[config.mk]
export PLATFORM = asap7
export DESIGN_NAME = mem_access_stage
export DESIGN_NICKNAME = d
export VERILOG_FILES = /design/src/rtl/mem_access_stage.sv
export SDC_FILE = /design/constraint.sdc
export NUM_CORES = 1
export LEC_CHECK = 0
export BUFFER_PORTS_ARGS = -buffer_cell BUFx2_ASAP7_75t_R
export CORE_MARGIN = 1.2
export CORE_UTILIZATION = 54
export CORNER = BC
export DETAILED_ROUTE_END_ITERATION = 8
export GPL_TIMING_DRIVEN = 1
export HOLD_SLACK_MARGIN = 15.0
export PLACE_DENSITY = 0.87
export SYNTH_ARGS = -nofsm -noshare
export SYNTH_HDL_FRONTEND = slang
export SYNTH_SLANG_ARGS = --single-unit
[constraint.sdc]
# times in ps, capacitances in fF
create_clock -name clk_i -period 297 [get_ports clk_i]
set_input_delay 59.4 -clock clk_i [delete_from_list [all_inputs] [get_ports clk_i]]
set_output_delay 59.4 -clock clk_i [all_outputs]
set_load 0.5 [all_outputs]
[src/rtl/mem_access_stage.sv]
// Memory-access pipeline stage: issues one data-memory request per aligned load/store,
// stalls upstream while it waits for the ack (bounded by TIMEOUT), and drives the MEM/WB
// register. Misaligned accesses and timeouts raise a sticky error flag.
module mem_access_stage #(
    parameter int unsigned TIMEOUT  = 16,
    parameter logic [31:0] ERR_DATA = 32'hDEADBEEF
) (
    input  logic        clk_i,
    input  logic        rst_i,
    input  logic [31:0] ALUResult_i,
    input  logic [31:0] RS2data_i,
    input  logic [31:0] pc_branch_i,
    input  logic        Zero_i,
    input  logic        Branch_i,
    input  logic        MemRead_i,
    input  logic        MemtoReg_i,
    input  logic        MemWrite_i,
    input  logic        RegWrite_i,
    input  logic [4:0]  RDaddr_i,
    output logic        dmem_req_o,
    output logic        dmem_we_o,
    output logic [31:0] dmem_addr_o,
    output logic [31:0] dmem_wdata_o,
    input  logic        dmem_ack_i,
    input  logic [31:0] dmem_rdata_i,
    output logic        stall_o,
    output logic        PCSrc_o,
    output logic [31:0] pc_branch_o,
    output logic        RegWrite_o,
    output logic        MemtoReg_o,
    output logic [31:0] ReadData_o,
    output logic [31:0] ALUResult_o,
    output logic [4:0]  RDaddr_o,
    output logic        err_o
);

    localparam int unsigned CntW = (TIMEOUT > 1) ? $clog2(TIMEOUT + 1) : 1;
    localparam logic [CntW-1:0] CntLast = CntW'(TIMEOUT - 1);

    typedef enum logic [1:0] {
        StIdle,
        StAccess,
        StDone
    } state_e;

    state_e          state_q, state_d;
    logic [CntW-1:0] cnt_q, cnt_d;
    logic            err_q, err_d;

    logic [31:0] addr_q, wdata_q, rdata_q;
    logic        we_q;

    logic        regwrite_q, memtoreg_q;
    logic [31:0] readdata_q, aluresult_q;
    logic [4:0]  rdaddr_q;

    logic access, aligned;
    logic latch_req, capture, timeout, misalign, wb_load, wb_bubble;

    assign access  = MemRead_i | MemWrite_i;
    assign aligned = (ALUResult_i[1:0] == 2'b00);

    // Branch redirect is purely combinational and independent of the access FSM.
    assign PCSrc_o     = Branch_i & Zero_i;
    assign pc_branch_o = pc_branch_i;

    // Next-state, stall/request strobes and MEM/WB load controls.
    always_comb begin
        state_d    = state_q;
        cnt_d      = cnt_q;
        stall_o    = 1'b0;
        dmem_req_o = 1'b0;
        latch_req  = 1'b0;
        capture    = 1'b0;
        timeout    = 1'b0;
        misalign   = 1'b0;
        wb_load    = 1'b0;
        wb_bubble  = 1'b0;
        unique case (state_q)
            StIdle: begin
                if (access) begin
                    wb_bubble = 1'b1;
                    if (aligned) begin
                        latch_req = 1'b1;
                        stall_o   = 1'b1;
                        cnt_d     = '0;
                        state_d   = StAccess;
                    end else begin
                        misalign = 1'b1;
                    end
                end else begin
                    wb_load = 1'b1;
                end
            end
            StAccess: begin
                dmem_req_o = 1'b1;
                stall_o    = 1'b1;
                wb_bubble  = 1'b1;
                cnt_d      = cnt_q + CntW'(1);
                // An ack in the last allowed cycle still wins over the timeout.
                if (dmem_ack_i) begin
                    capture = 1'b1;
                    state_d = StDone;
                end else if (cnt_q == CntLast) begin
                    timeout = 1'b1;
                    state_d = StDone;
                end
            end
            StDone: begin
                wb_load = 1'b1;
                state_d = StIdle;
            end
            default: begin
                state_d = StIdle;
            end
        endcase
    end

    assign err_d = err_q | misalign | timeout;

    // FSM state, wait counter and sticky error flag.
    always_ff @(posedge clk_i) begin
        if (!rst_i) begin
            state_q <= StIdle;
            cnt_q   <= '0;
            err_q   <= 1'b0;
        end else begin
            state_q <= state_d;
            cnt_q   <= cnt_d;
            err_q   <= err_d;
        end
    end

    // Request registers latched on entry to ACCESS; completion data captured on exit.
    always_ff @(posedge clk_i) begin
        if (!rst_i) begin
            addr_q  <= '0;
            wdata_q <= '0;
            we_q    <= 1'b0;
            rdata_q <= '0;
        end else begin
            if (latch_req) begin
                addr_q  <= ALUResult_i;
                wdata_q <= RS2data_i;
                we_q    <= MemWrite_i;
            end
            // Stores (including both-flags-set) never return load data.
            if (capture) begin
                rdata_q <= we_q ? '0 : dmem_rdata_i;
            end else if (timeout) begin
                rdata_q <= we_q ? '0 : ERR_DATA;
            end
        end
    end

    // MEM/WB register: real load when the stage advances, bubble otherwise.
    always_ff @(posedge clk_i) begin
        if (!rst_i) begin
            regwrite_q  <= 1'b0;
            memtoreg_q  <= 1'b0;
            readdata_q  <= '0;
            aluresult_q <= '0;
            rdaddr_q    <= '0;
        end else if (wb_load) begin
            regwrite_q  <= RegWrite_i;
            memtoreg_q  <= MemtoReg_i;
            aluresult_q <= ALUResult_i;
            rdaddr_q    <= RDaddr_i;
            // Non-memory ops carry no load data, so ReadData is cleared for them.
            readdata_q  <= (state_q == StDone) ? rdata_q : '0;
        end else if (wb_bubble) begin
            regwrite_q <= 1'b0;
            memtoreg_q <= 1'b0;
            rdaddr_q   <= '0;
        end
    end

    assign dmem_we_o    = we_q;
    assign dmem_addr_o  = addr_q;
    assign dmem_wdata_o = wdata_q;
    assign RegWrite_o   = regwrite_q;
    assign MemtoReg_o   = memtoreg_q;
    assign ReadData_o   = readdata_q;
    assign ALUResult_o  = aluresult_q;
    assign RDaddr_o     = rdaddr_q;
    assign err_o        = err_q;

endmodule

==> summary.md, run 1 <==
| Metric | Value |
|---|---|
| Pint | `approximately 1.5 mW` |
| Max Cap Viol | `0` |
| Post-route ant nets | `0` |
| Min Clock Period, post-route | `283 ps` |
| Drt drc | `0` |
| Period utilization | `around 95%` |
| GR Util M3 | `20.2%` |
| Vias in the first global route | `roughly 7400` |
| Critical path arrival | `approximately 220 ps` |
| Cell Area, Synth | `approximately 100 µm²` |
| H-tree depth | `4` |
| N_diodes | `0` |
| Reg power frac | `a little under half` |
| CTS tree | `built` |
| Maximum VDD drop | `5.65 mV` |
| Clk Tree Root Cell | `BUFx4` |
| Setup TNS | `0 ps` |
| Min-Delay Path Class | `input pin to flip-flop` |
| Slew Limit Headroom | `68.5%` |
| Fmax | `roughly 3500 MHz` |
| Mapped Avg Cell Area | `between 0.1 and 0.15 µm²` |
| Routed vias/inst | `7.14` |
| Total Nets Final | `about 1200` |
| Routed WL | `about 2600 µm` |
| DRT iter0 DRCs | `286` |
| Proportion of layout cells with a drive suffix above 1 | `around half` |
| CTS max path bufs | `2` |
| Comb pwr share | `between 10 and 15%` |
| Worst-path fanout max | `13` |
| GRT M4 Usage | `5.93%` |
| Largest net degree at the start of global routing | `50` |
| Total congestion overflow | `0` |
| Synth unique cells | `21` |
| First-pass GRT wire length | `3760 µm` |
| Setup CP Type | `flip-flop to primary output` |
| Die height | `~16 µm` |
| Vias | `between 8000 and 9000` |
| Final Skew | `between 4 and 5 ps` |
| Layer with the highest usage | `M2` |
| Reg clk slew, reported paths | `~14 ps` |
| GRT Total Usage | `between 10% and 20%` |
| Worst-skew pair later-pin latency | `62 ps` |
| Worst Tran Pin Value | `just over 100 ps` |
| Row count | `50` |
| Gpl congestion | `between 0.5 and 0.6` |
| P per Cell Area | `about 16000 nW/µm²` |
| M2 usage in global routing | `23.9%` |
| FF+latch count, synth | `176` |
| Mapped Cells | `around 800` |
| Syn_nets | `approximately 960` |
| Die ar. | `roughly 270 µm²` |
| Starting density of the core | `between 50% and 60%` |
| Register area share after synthesis | `about half` |
| Final Max Slew Viols | `0` |
| Required time worst endpoint | `~240 ps` |
| Status | `finished clean` |
| CORE AREA | `187 µm²` |
| RSZ-0062 raised after global routing | `false` |
| Cts bufs inserted | `17` |
| Setup violators final | `0` |
| Nature of the critical path endpoint | `primary output` |
| TritonRoute pass-1 iters | `4` |
| Startpoint Class | `flip-flop` |
| I/O Pins | `between 300 and 400` |
| Net Sw Power | `0.502 mW` |
| Non-filler cells in the finished layout | `between 1000 and 1500` |
| Sw Share | `between 20 and 25%` |
| Area Growth Syn to Fin | `23.3%` |
| # placed instances | `1088` |
| Syn. warnings | `1` |
| Post-DR wirelength/cell | `2.19 µm` |
| Clk pwr share | `a little under two fifths` |
| CTS sink cnt | `between 150 and 200` |
| Leak pwr | `roughly 82 nW` |
| Hold Fails Final Rpt | `0` |
| DIE WIDTH | `16.3 µm` |
| Hpwl dp | `1760 µm` |
| Port buffer count | `between 200 and 250` |
[placed cells by master, fill, tap and decap left out]
cell        n
OR4x2       1
OAI21x1     4
OR4x1       2
AOI21x1     1
BUFx3      16
AO32x1     47
DFFHQNx1  175
OA21x2      4
BUFx24      1
INVx3       3
BUFx4       1
INVx1     177
AND4x1      1
OA211x2   125
INVx5       3
BUFx2     302
DFFHQNx2    1
NAND2x1     4
OR2x2      24
INVx6       3
BUFx12      1
AO21x1     98
AOI22x1     1
BUFx10     16
AND2x2     43
NOR2x1      3
BUFx4f      2
AND3x1      6
OR3x1       5
INVx2       1
BUFx6f      1
[synthesized netlist by cell type]
| cell | n | share of area (%) |
|---|---|---|
| NAND2x1 | 4 | 0.34 |
| INVx1 | 178 | 7.5 |
| BUFx2 | 96 | 6.7 |
| AND3x1 | 6 | 0.50 |
| OR2x2 | 24 | 2.0 |
| OAI21x1 | 4 | 0.45 |
| OR4x2 | 1 | 0.11 |
| AND4x1 | 1 | 0.098 |
| AOI21x1 | 1 | 0.11 |
| AOI22x1 | 1 | 0.14 |
| AND2x2 | 43 | 3.6 |
| BUFx3 | 1 | 0.084 |
| OR4x1 | 2 | 0.20 |
| BUFx6f | 3 | 0.42 |
| AO21x1 | 98 | 8.2 |
| AO32x1 | 47 | 5.3 |
| DFFHQNx1 | 176 | 49 |
| OA21x2 | 4 | 0.39 |
| NOR2x1 | 3 | 0.25 |
| OA211x2 | 124 | 14 |
| OR3x1 | 5 | 0.42 |
[worst max-delay path, stage by stage, from the launching register on]
cell	delay, ps
DFFHQNx2	59
OA211x2	53
AOI22x1	24
INVx1	8
BUFx2	15
[cells by family after synthesis]
kind of cell / after synthesis / share of synthesized area, %
compound gates: 279 / 28.5
buf+inv: 278 / 14.7
flops: 176 / 49.3
simple gates: 89 / 7.55
[path summary, 6_finish.rpt]
check                   from              end  slack (ps)  cells after the start
max reg2reg       state_q[0]       rdata_q[3]          64                      6
max               state_q[0]          stall_o          14                      4
min          ALUResult_i[24]  dmem_addr_o[24]          18                      2
min reg2reg   dmem_addr_o[0]   dmem_addr_o[0]          41                      2
[routing by layer]
metal  share of wire, %  routed length (µm)  vias to the layer above
M2                   33                 843                     4269
M6                 0.23                   6                        0
M3                   45                1150                      698
M5                  6.1                 156                       14
M1                    -                   -                     3194
M7                    0                   0                        -
M4                   16                 411                      192
[sequential cells by signal (all words and copies together) (netlist names), 2 cells and up]
register	cells
ALUResult_o	32
RDaddr_o	5
ReadData_o	32
cnt_q	5
dmem_addr_o	32
dmem_wdata_o	32
rdata_q	32
state_q	2
[layout make-up]
class,instances,area [µm²]
fill,888,58.2
timing repair buffer,318,23.5
inverter,178,7.80
multi-input combinational,369,37.6
clock inverter,9,0.875
sequential,176,51.3
clock buffer,22,4.34
tap,100,2.92
[through the flow]
| stage | area [µm²] | utilization, % | hold WS, ps | setup slack [ps] | power, mW |
|---|---|---|---|---|---|
| 2_1_floorplan | 104 | - | 39.7 | 101 | 1.19 |
| 3_3_place_gp | 119 | 63.9 | 40.5 | 59.5 | 1.27 |
| 3_5_place_dp | 119 | 63.9 | 40.7 | 59.4 | 1.27 |
| 4_1_cts | 125 | 67.0 | 15.1 | 2.12 | 2.03 |
| 5_1_grt | 128 | 68.8 | 15.1 | 1.88 | 2.09 |
| 6_report | 128 | 68.8 | 18.2 | 13.5 | 2.04 |
[power by group through the flow]
stage / Sequential (mW) / Combinational, mW / Clock, mW
final: 0.967 / 0.292 / 0.783
after global placement: 0.995 / 0.271 / 0
after global routing: 0.968 / 0.305 / 0.812
after detailed placement: 0.995 / 0.274 / 0
after floorplan: 0.993 / 0.198 / 0
after CTS: 0.968 / 0.277 / 0.787
[repair_timing]
action,4_1_cts,5_1_grt
hold endpoints to repair,9,47
gates cloned,0,1
endpoints found under the setup margin,2,2
resized for setup,1,1
pin swaps,0,1
setup buffers,0,0
hold buffers,9,43
(Power assumes the default switching activity.)
==> run 2: changes to the inputs <==
CELL_PAD_IN_SITES_DETAIL_PLACEMENT = 1   (was unset)
CELL_PAD_IN_SITES_GLOBAL_PLACEMENT = 2   (was unset)
CORE_UTILIZATION = 33   (was 54)
PLACE_DENSITY = unset   (was 0.87)
PLACE_DENSITY_LB_ADDON = 0.1   (was unset)
RECOVER_POWER = 25   (was unset)
==> run 2 against run 1 <==
Net effect: fmax grew 3.5%; core utilization fell by 26 points; routed wire length grew 14%; critical endpoint unchanged; register-to-register slack lost 4 ps; total power increased by 5.9%; flip-flop and latch count stayed put.
==> summary.md, run 2 (synthesis gave the netlist of run 1 again) <==
| Metric | Value |
|---|---|
| I/O Pins | `about 310` |
| Cts bufs inserted | `17` |
| Final Max Slew Viols | `0` |
| Required time worst endpoint | `roughly 240 ps` |
| Slack of the critical path | `roughly 23 ps` |
| DRT iter0 DRCs | `around 230` |
| Die height | `approximately 20 µm` |
| Slew Limit Headroom | `59.6%` |
| Power, Total | `~2.2 mW` |
| # placed instances | `about 1100` |
| Fmax | `between 3000 and 4000 MHz` |
| Net Sw Power | `0.531 mW` |
| Leak pwr | `about 84 nW` |
| Post-layout util | `42.8%` |
| Maximum VDD drop | `approximately 6.7 mV` |
| Starting density of the core | `around a third` |
| Pint | `1.63 mW` |
| Routed WL | `2920 µm` |
| Worst slack at placement | `around 58 ps` |
| Hold Fails Final Rpt | `0` |
| Reg power frac | `44.7%` |
| Fin area | `roughly 130 µm²` |
| Worst-skew pair later-pin latency | `approximately 64 ps` |
| Largest net degree at the start of global routing | `70` |
| Gpl congestion | `around 0.53` |
| First-pass GRT wire length | `approximately 4400 µm` |
| Period utilization | `92.2%` |
| H-tree depth | `4` |
| Startpoint Class | `flip-flop` |
| Drt drc | `0` |
| Most frequent cells in the layout | `332 x BUFx2, 178 x INVx1, 175 x DFFHQNx1` |
| N_diodes | `0` |
| Hpwl dp | `~2000 µm` |
| DIE WIDTH | `around 20 µm` |
| Die ar. | `407 µm²` |
| Worst-path fanout max | `18` |
| Hold slack | `between 15 and 20 ps` |
| Post-route ant nets | `0` |
| Clk pwr share | `41.3%` |
| Worst Tran Pin Value | `129 ps` |
| Setup violators final | `0` |
| Proportion of layout cells with a drive suffix above 1 | `between 50% and 60%` |
| Setup TNS | `0 ps` |
| Min Clock Period, post-route | `about 270 ps` |
| Final Skew | `between 5 and 6 ps` |
| Total Nets Final | `about 1200` |
| Vias in the first global route | `a little under 8000` |
| Port buffer count | `249` |
| Reg clk slew, reported paths | `around 14 ps` |
| Comb pwr share | `14.0%` |
| Sw Share | `approximately 25%` |
| Placed cell area | `about 120 µm²` |
| Min-Delay Path Class | `input pin to flip-flop` |
| Critical path arrival | `between 200 and 250 ps` |
| Clk Tree Root Cell | `BUFx4` |
| CTS max path bufs | `2` |
| Most common cell after layout, fill and taps aside | `BUFx2` |
| CTS tree | `built` |
| Setup CP Type | `flip-flop to primary output` |
| Post-DR wirelength/cell | `2.37 µm` |
| Non-filler cells in the finished layout | `roughly 1200` |
| GRT Total Usage | `between 8 and 9%` |
| Max Cap Viol | `0` |
| CORE AREA | `a little over 300 µm²` |
| Row count | `65` |
| Routed vias/inst | `6.78` |
| TritonRoute pass-1 iters | `4` |
| Nature of the critical path endpoint | `primary output` |
| Total congestion overflow | `0` |
| RSZ-0062 raised after global routing | `false` |
| CTS sink cnt | `176` |
| Vias | `between 8000 and 9000` |
| P per Cell Area | `approximately 16000 nW/µm²` |
| Area Growth Syn to Fin | `27.8%` |
| Fillers | `roughly 2000` |
| Status | `finished clean` |
==> run 2: cell types whose count changed in the layout (fill, tap and decap cells not counted), moves of 2 or more <==
cell,previous run,this run
BUFx2,302,332
BUFx24,1,3
BUFx3,16,14
BUFx6f,1,3
CKINVDCx5p33,0,4
INVx6,3,1
==> run 2: path summary, 6_finish.rpt <==
kind	startpoint	to	slack, ps	cells past startpoint
max	state_q[0]	stall_o	23	4
min	ALUResult_i[16]	ALUResult_o[16]	19	2
max reg2reg	state_q[1]	rdata_q[0]	59	6
min reg2reg	dmem_addr_o[0]	dmem_addr_o[0]	41	2
==> run 2: timing repair <==
item	CTS	global route
endpoints found under the hold margin	74	21
pin swaps	0	1
setup endpoints to repair	1	1
hold buffers	67	14
setup buffers	0	1
gates resized for setup	1	0
==> run 2: power groups by stage <==
stage	Sequential, mW	Clock (mW)	Combinational [mW]
floorplan	0.993	0	0.198
global placement	0.995	0	0.281
detailed placement	0.996	0	0.281
CTS	0.967	0.907	0.302
global route	0.968	0.930	0.321
finish	0.966	0.892	0.303
==> run 2: final cells by class <==
class / count / area, µm² / area share (%)
clock buffers: 23 / 5.10 / 3.83
inverters: 178 / 7.79 / 5.85
flip-flops and latches: 176 / 51.3 / 38.6
repair buffers: 348 / 25.8 / 19.4
multi-input cells: 368 / 37.5 / 28.2
clock inverters: 9 / 1.75 / 1.31
well taps: 130 / 3.79 / 2.85
==> run 2: metal layers <==
layer / vias up / GRT usage (%) / wire length (µm)
M1: 3250 / - / -
M2: 4407 / 19.1 / 1220
M3: 488 / 15.8 / 1280
M4: 182 / 3.92 / 265
M5: 20 / 2.93 / 147
M6: 0 / 0.231 / 7
M7: - / 0 / 0
==> run 2: worst max-delay path, stage by stage (launching register included) <==
cell and delay [ps]:
DFFHQNx2 63, OA211x2 43, AOI22x1 19, INVx1 9, BUFx2 15
==> run 3: changes to the inputs <==
ABC_AREA = 1   (was unset)
CORE_UTILIZATION = 34   (was 33)
==> run 3 against run 2 <==
Net effect: flip-flop and latch count unchanged; final cell count up 10%; global-route usage down 0.98 points; first-iteration DRC count down 32%; combinational power up 2%; hold slack worse by 1.8 ps; critical path type unchanged; largest power group unchanged.
==> summary.md, run 3 <==
| Metric | Value |
|---|---|
| CTS sink cnt | `176` |
| Routed vias/inst | `slightly below 6` |
| Post-route ant nets | `0` |
| Fillers | `2293` |
| R2R depth | `7` |
| Total Nets Final | `between 1000 and 1500` |
| Worst-skew pair later-pin latency | `64 ps` |
| Top-area cell type share of the netlist area | `around 44%` |
| Clk Tree Root Cell | `BUFx4` |
| Maximum VDD drop | `about 5.5 mV` |
| CTS tree | `built` |
| Startpoint Class | `flip-flop` |
| Port buffer count | `249` |
| Final Max Slew Viols | `0` |
| Drt drc | `0` |
| Hold Fails Final Rpt | `0` |
| Setup CP Type | `flip-flop to primary output` |
| CORE AREA | `around 330 µm²` |
| Worst slack at placement | `69.8 ps` |
| Cell Area, Synth | `about 120 µm²` |
| Async set or reset register ratio after synthesis | `0%` |
| Crit-path most repeated cell | `NAND2x1` |
| Setup Fix Bufs, Post-CTS | `0` |
| Most frequent cells in the layout | `331 x BUFx2, 231 x INVx1, 176 x DFFHQNx1` |
| Worst setup startpoint | `state_q[1]` |
| CP max stage delay | `~55 ps` |
| Total congestion overflow | `0` |
| Synth unique cells | `24` |
| Count leader, synth | `INVx1` |
| Most common cell after layout, fill and taps aside | `BUFx2` |
| FF+latch count, synth | `around 180` |
| Gpl congestion | `roughly 0.53` |
| Setup violators final | `0` |
| Syn_nets | `around 1100` |
| Reg2reg setup slack | `78 ps` |
| H-tree depth | `4` |
| Crit path cell chain | `NAND2x1, NOR2x1, NAND2x2, NAND2x1, BUFx2` |
| Proportion of layout cells with a drive suffix above 1 | `36.9%` |
| Nature of the critical path endpoint | `primary output` |
| Hold worst-path end | `dmem_wdata_o[21]` |
| P per Cell Area | `roughly 15000 nW/µm²` |
| Die height | `around 21 µm` |
| Leak pwr | `just under 90 nW` |
| Worst Tran Pin Value | `roughly 160 ps` |
| Worst hold stages | `3` |
| GRT Total Usage | `approximately 7.5%` |
| First-pass GRT wire length | `approximately 4200 µm` |
| Row count | `67` |
| Mapped Cells | `around 940` |
| Status | `finished clean` |
| Required time worst endpoint | `238 ps` |
| Yosys top cell by area | `DFFHQNx1` |
| Min-Delay Path Class | `input pin to flip-flop` |
| R2r startpoint | `cnt_q[0]` |
| CTS max path bufs | `2` |
| Area Growth Syn to Fin | `24.6%` |
| Critical path arrival | `211 ps` |
| Vias in the first global route | `between 8000 and 9000` |
| DIE WIDTH | `around 21 µm` |
| Fin area | `144 µm²` |
| Synth cell count leaders | `230 x INVx1, 176 x DFFHQNx1, 160 x AOI21x1` |
| I/O Pins | `about 310` |
| RSZ-0062 raised after global routing | `false` |
| Register area share after synthesis | `between 40 and 50%` |
| Mapped Avg Cell Area | `between 0.1 and 0.15 µm²` |
| Starting density of the core | `34.8%` |
| Vias | `a little over 8000` |
| CP max stage cell | `DFFHQNx1` |
| Syn. warnings | `1` |
| Flip-flop and latch area | `just over 50 µm²` |
| Routed WL | `2670 µm` |
| Cts bufs inserted | `17` |
| Worst-path fanout max | `6` |
| Final Skew | `approximately 3.9 ps` |
| Main area contributors after synthesis | `DFFHQNx1 44%, AOI21x1 16%, INVx1 8.7%` |
| Period utilization | `between 90% and 100%` |
| Slack of the critical path | `roughly 27 ps` |
| Multi-input logic area | `46.3 µm²` |
| Placed cell area | `132 µm²` |
| Setup TNS | `0 ps` |
| N_diodes | `0` |
| Top_reg_cell synth | `DFFHQNx1` |
| Post-DR wirelength/cell | `just under 2 µm` |
| Die ar. | `435 µm²` |
| Reg clk slew, reported paths | `13 ps` |
| Worst Min Path Start | `rst_i` |
| Slew Limit Headroom | `51.2%` |
| Hpwl dp | `just under 2000 µm` |
| Largest net degree at the start of global routing | `58` |
| R2R Path End | `rdata_q[31]` |
| DRT iter0 DRCs | `around 160` |
| Min Clock Period, post-route | `270 ps` |
| TritonRoute pass-1 iters | `3` |
| Max Cap Viol | `0` |
| Fmax | `approximately 3700 MHz` |
-- run 3: cell types whose count changed after synthesis, moves of 24 or more --
cell	delta
AOI21x1	+159
OA211x2	-123
NAND2x1	+67
AO21x1	-63
OA21x2	+61
INVx1	+52
AO32x1	-47
NOR2x1	+46
AND2x2	-41
AOI22x1	+38
BUFx2	-32
OR2x2	-24
-- run 3: final cells by class --
class	count	area share (%)
Multi-Input combinational cell	435	32.1
Inverter	235	7.22
Timing Repair Buffer	344	18.1
Clock buffer	26	3.83
Clock inverter	6	0.435
Sequential cell	176	35.6
Tap cell	134	2.71
-- run 3: critical path, delay by kind of cell, from the launching register on --
| family | cells | cell delay (ps) |
|---|---|---|
| simple gates | 4 | 73 |
| flops | 1 | 55 |
| buf+inv | 1 | 17 |
-- run 3: per-stage QoR --
stage | hold slack (ps) | power [mW] | std cells | util [%]
CTS | 15.4 | 2.22 | 1356 | 43.4
detailed placement | 36.3 | 1.31 | 1246 | 39.9
global route | 15.6 | 2.26 | 1356 | 43.4
global placement | 35.9 | 1.30 | 1246 | 39.9
finish | 16.9 | 2.20 | 1356 | 43.4
floorplan | 35.1 | 1.22 | 936 | -
-- run 3: where the power goes --
part | internal [mW] | switching, mW | total [mW]
clock network | 0.538 | 0.368 | 0.906
logic | 0.151 | 0.159 | 0.310
registers | 0.953 | 0.0307 | 0.984
total | 1.64 | 0.558 | 2.20
-- run 3: worst max path at each step --
stage | slack, ps | to | depth (start not counted)
after floorplan | 119 | rdata_q[22] | 7
after global placement | 74 | dmem_addr_o[14] | 7
after detailed placement | 70 | dmem_addr_o[15] | 7
after CTS | 23 | stall_o | 5
after global routing | 17 | stall_o | 5
final | 27 | stall_o | 5
-- run 3: logic make-up (layout without fill, tap and decap cells) --
group | Yosys count | count (layout) | synth area share, %
AO/OA/AOI/OAI | 302 | 302 | 29.7
buffers and inverters | 325 | 611 | 15.6
flip-flops | 176 | 176 | 44.4
AND/OR/NAND/NOR | 133 | 133 | 10.3
-- run 3: per-layer routing --
metal / GRT usage (%) / part of all wire, % / wire, µm / up-vias
M3: 14.6 / 45 / 1210 / 323
M1: - / - / - / 3389
M4: 2.76 / 7.0 / 187 / 184
M6: 0.101 / 0.075 / 2 / 0
M5: 2.71 / 5.3 / 142 / 18
M7: 0 / 0 / 0 / -
M2: 16.8 / 42 / 1130 / 4148
-- run 3: repair_timing --
item                      in CTS  in global routing
resized for setup              0                  0
hold buffers                  78                  0
hold endpoints to repair      78                  0
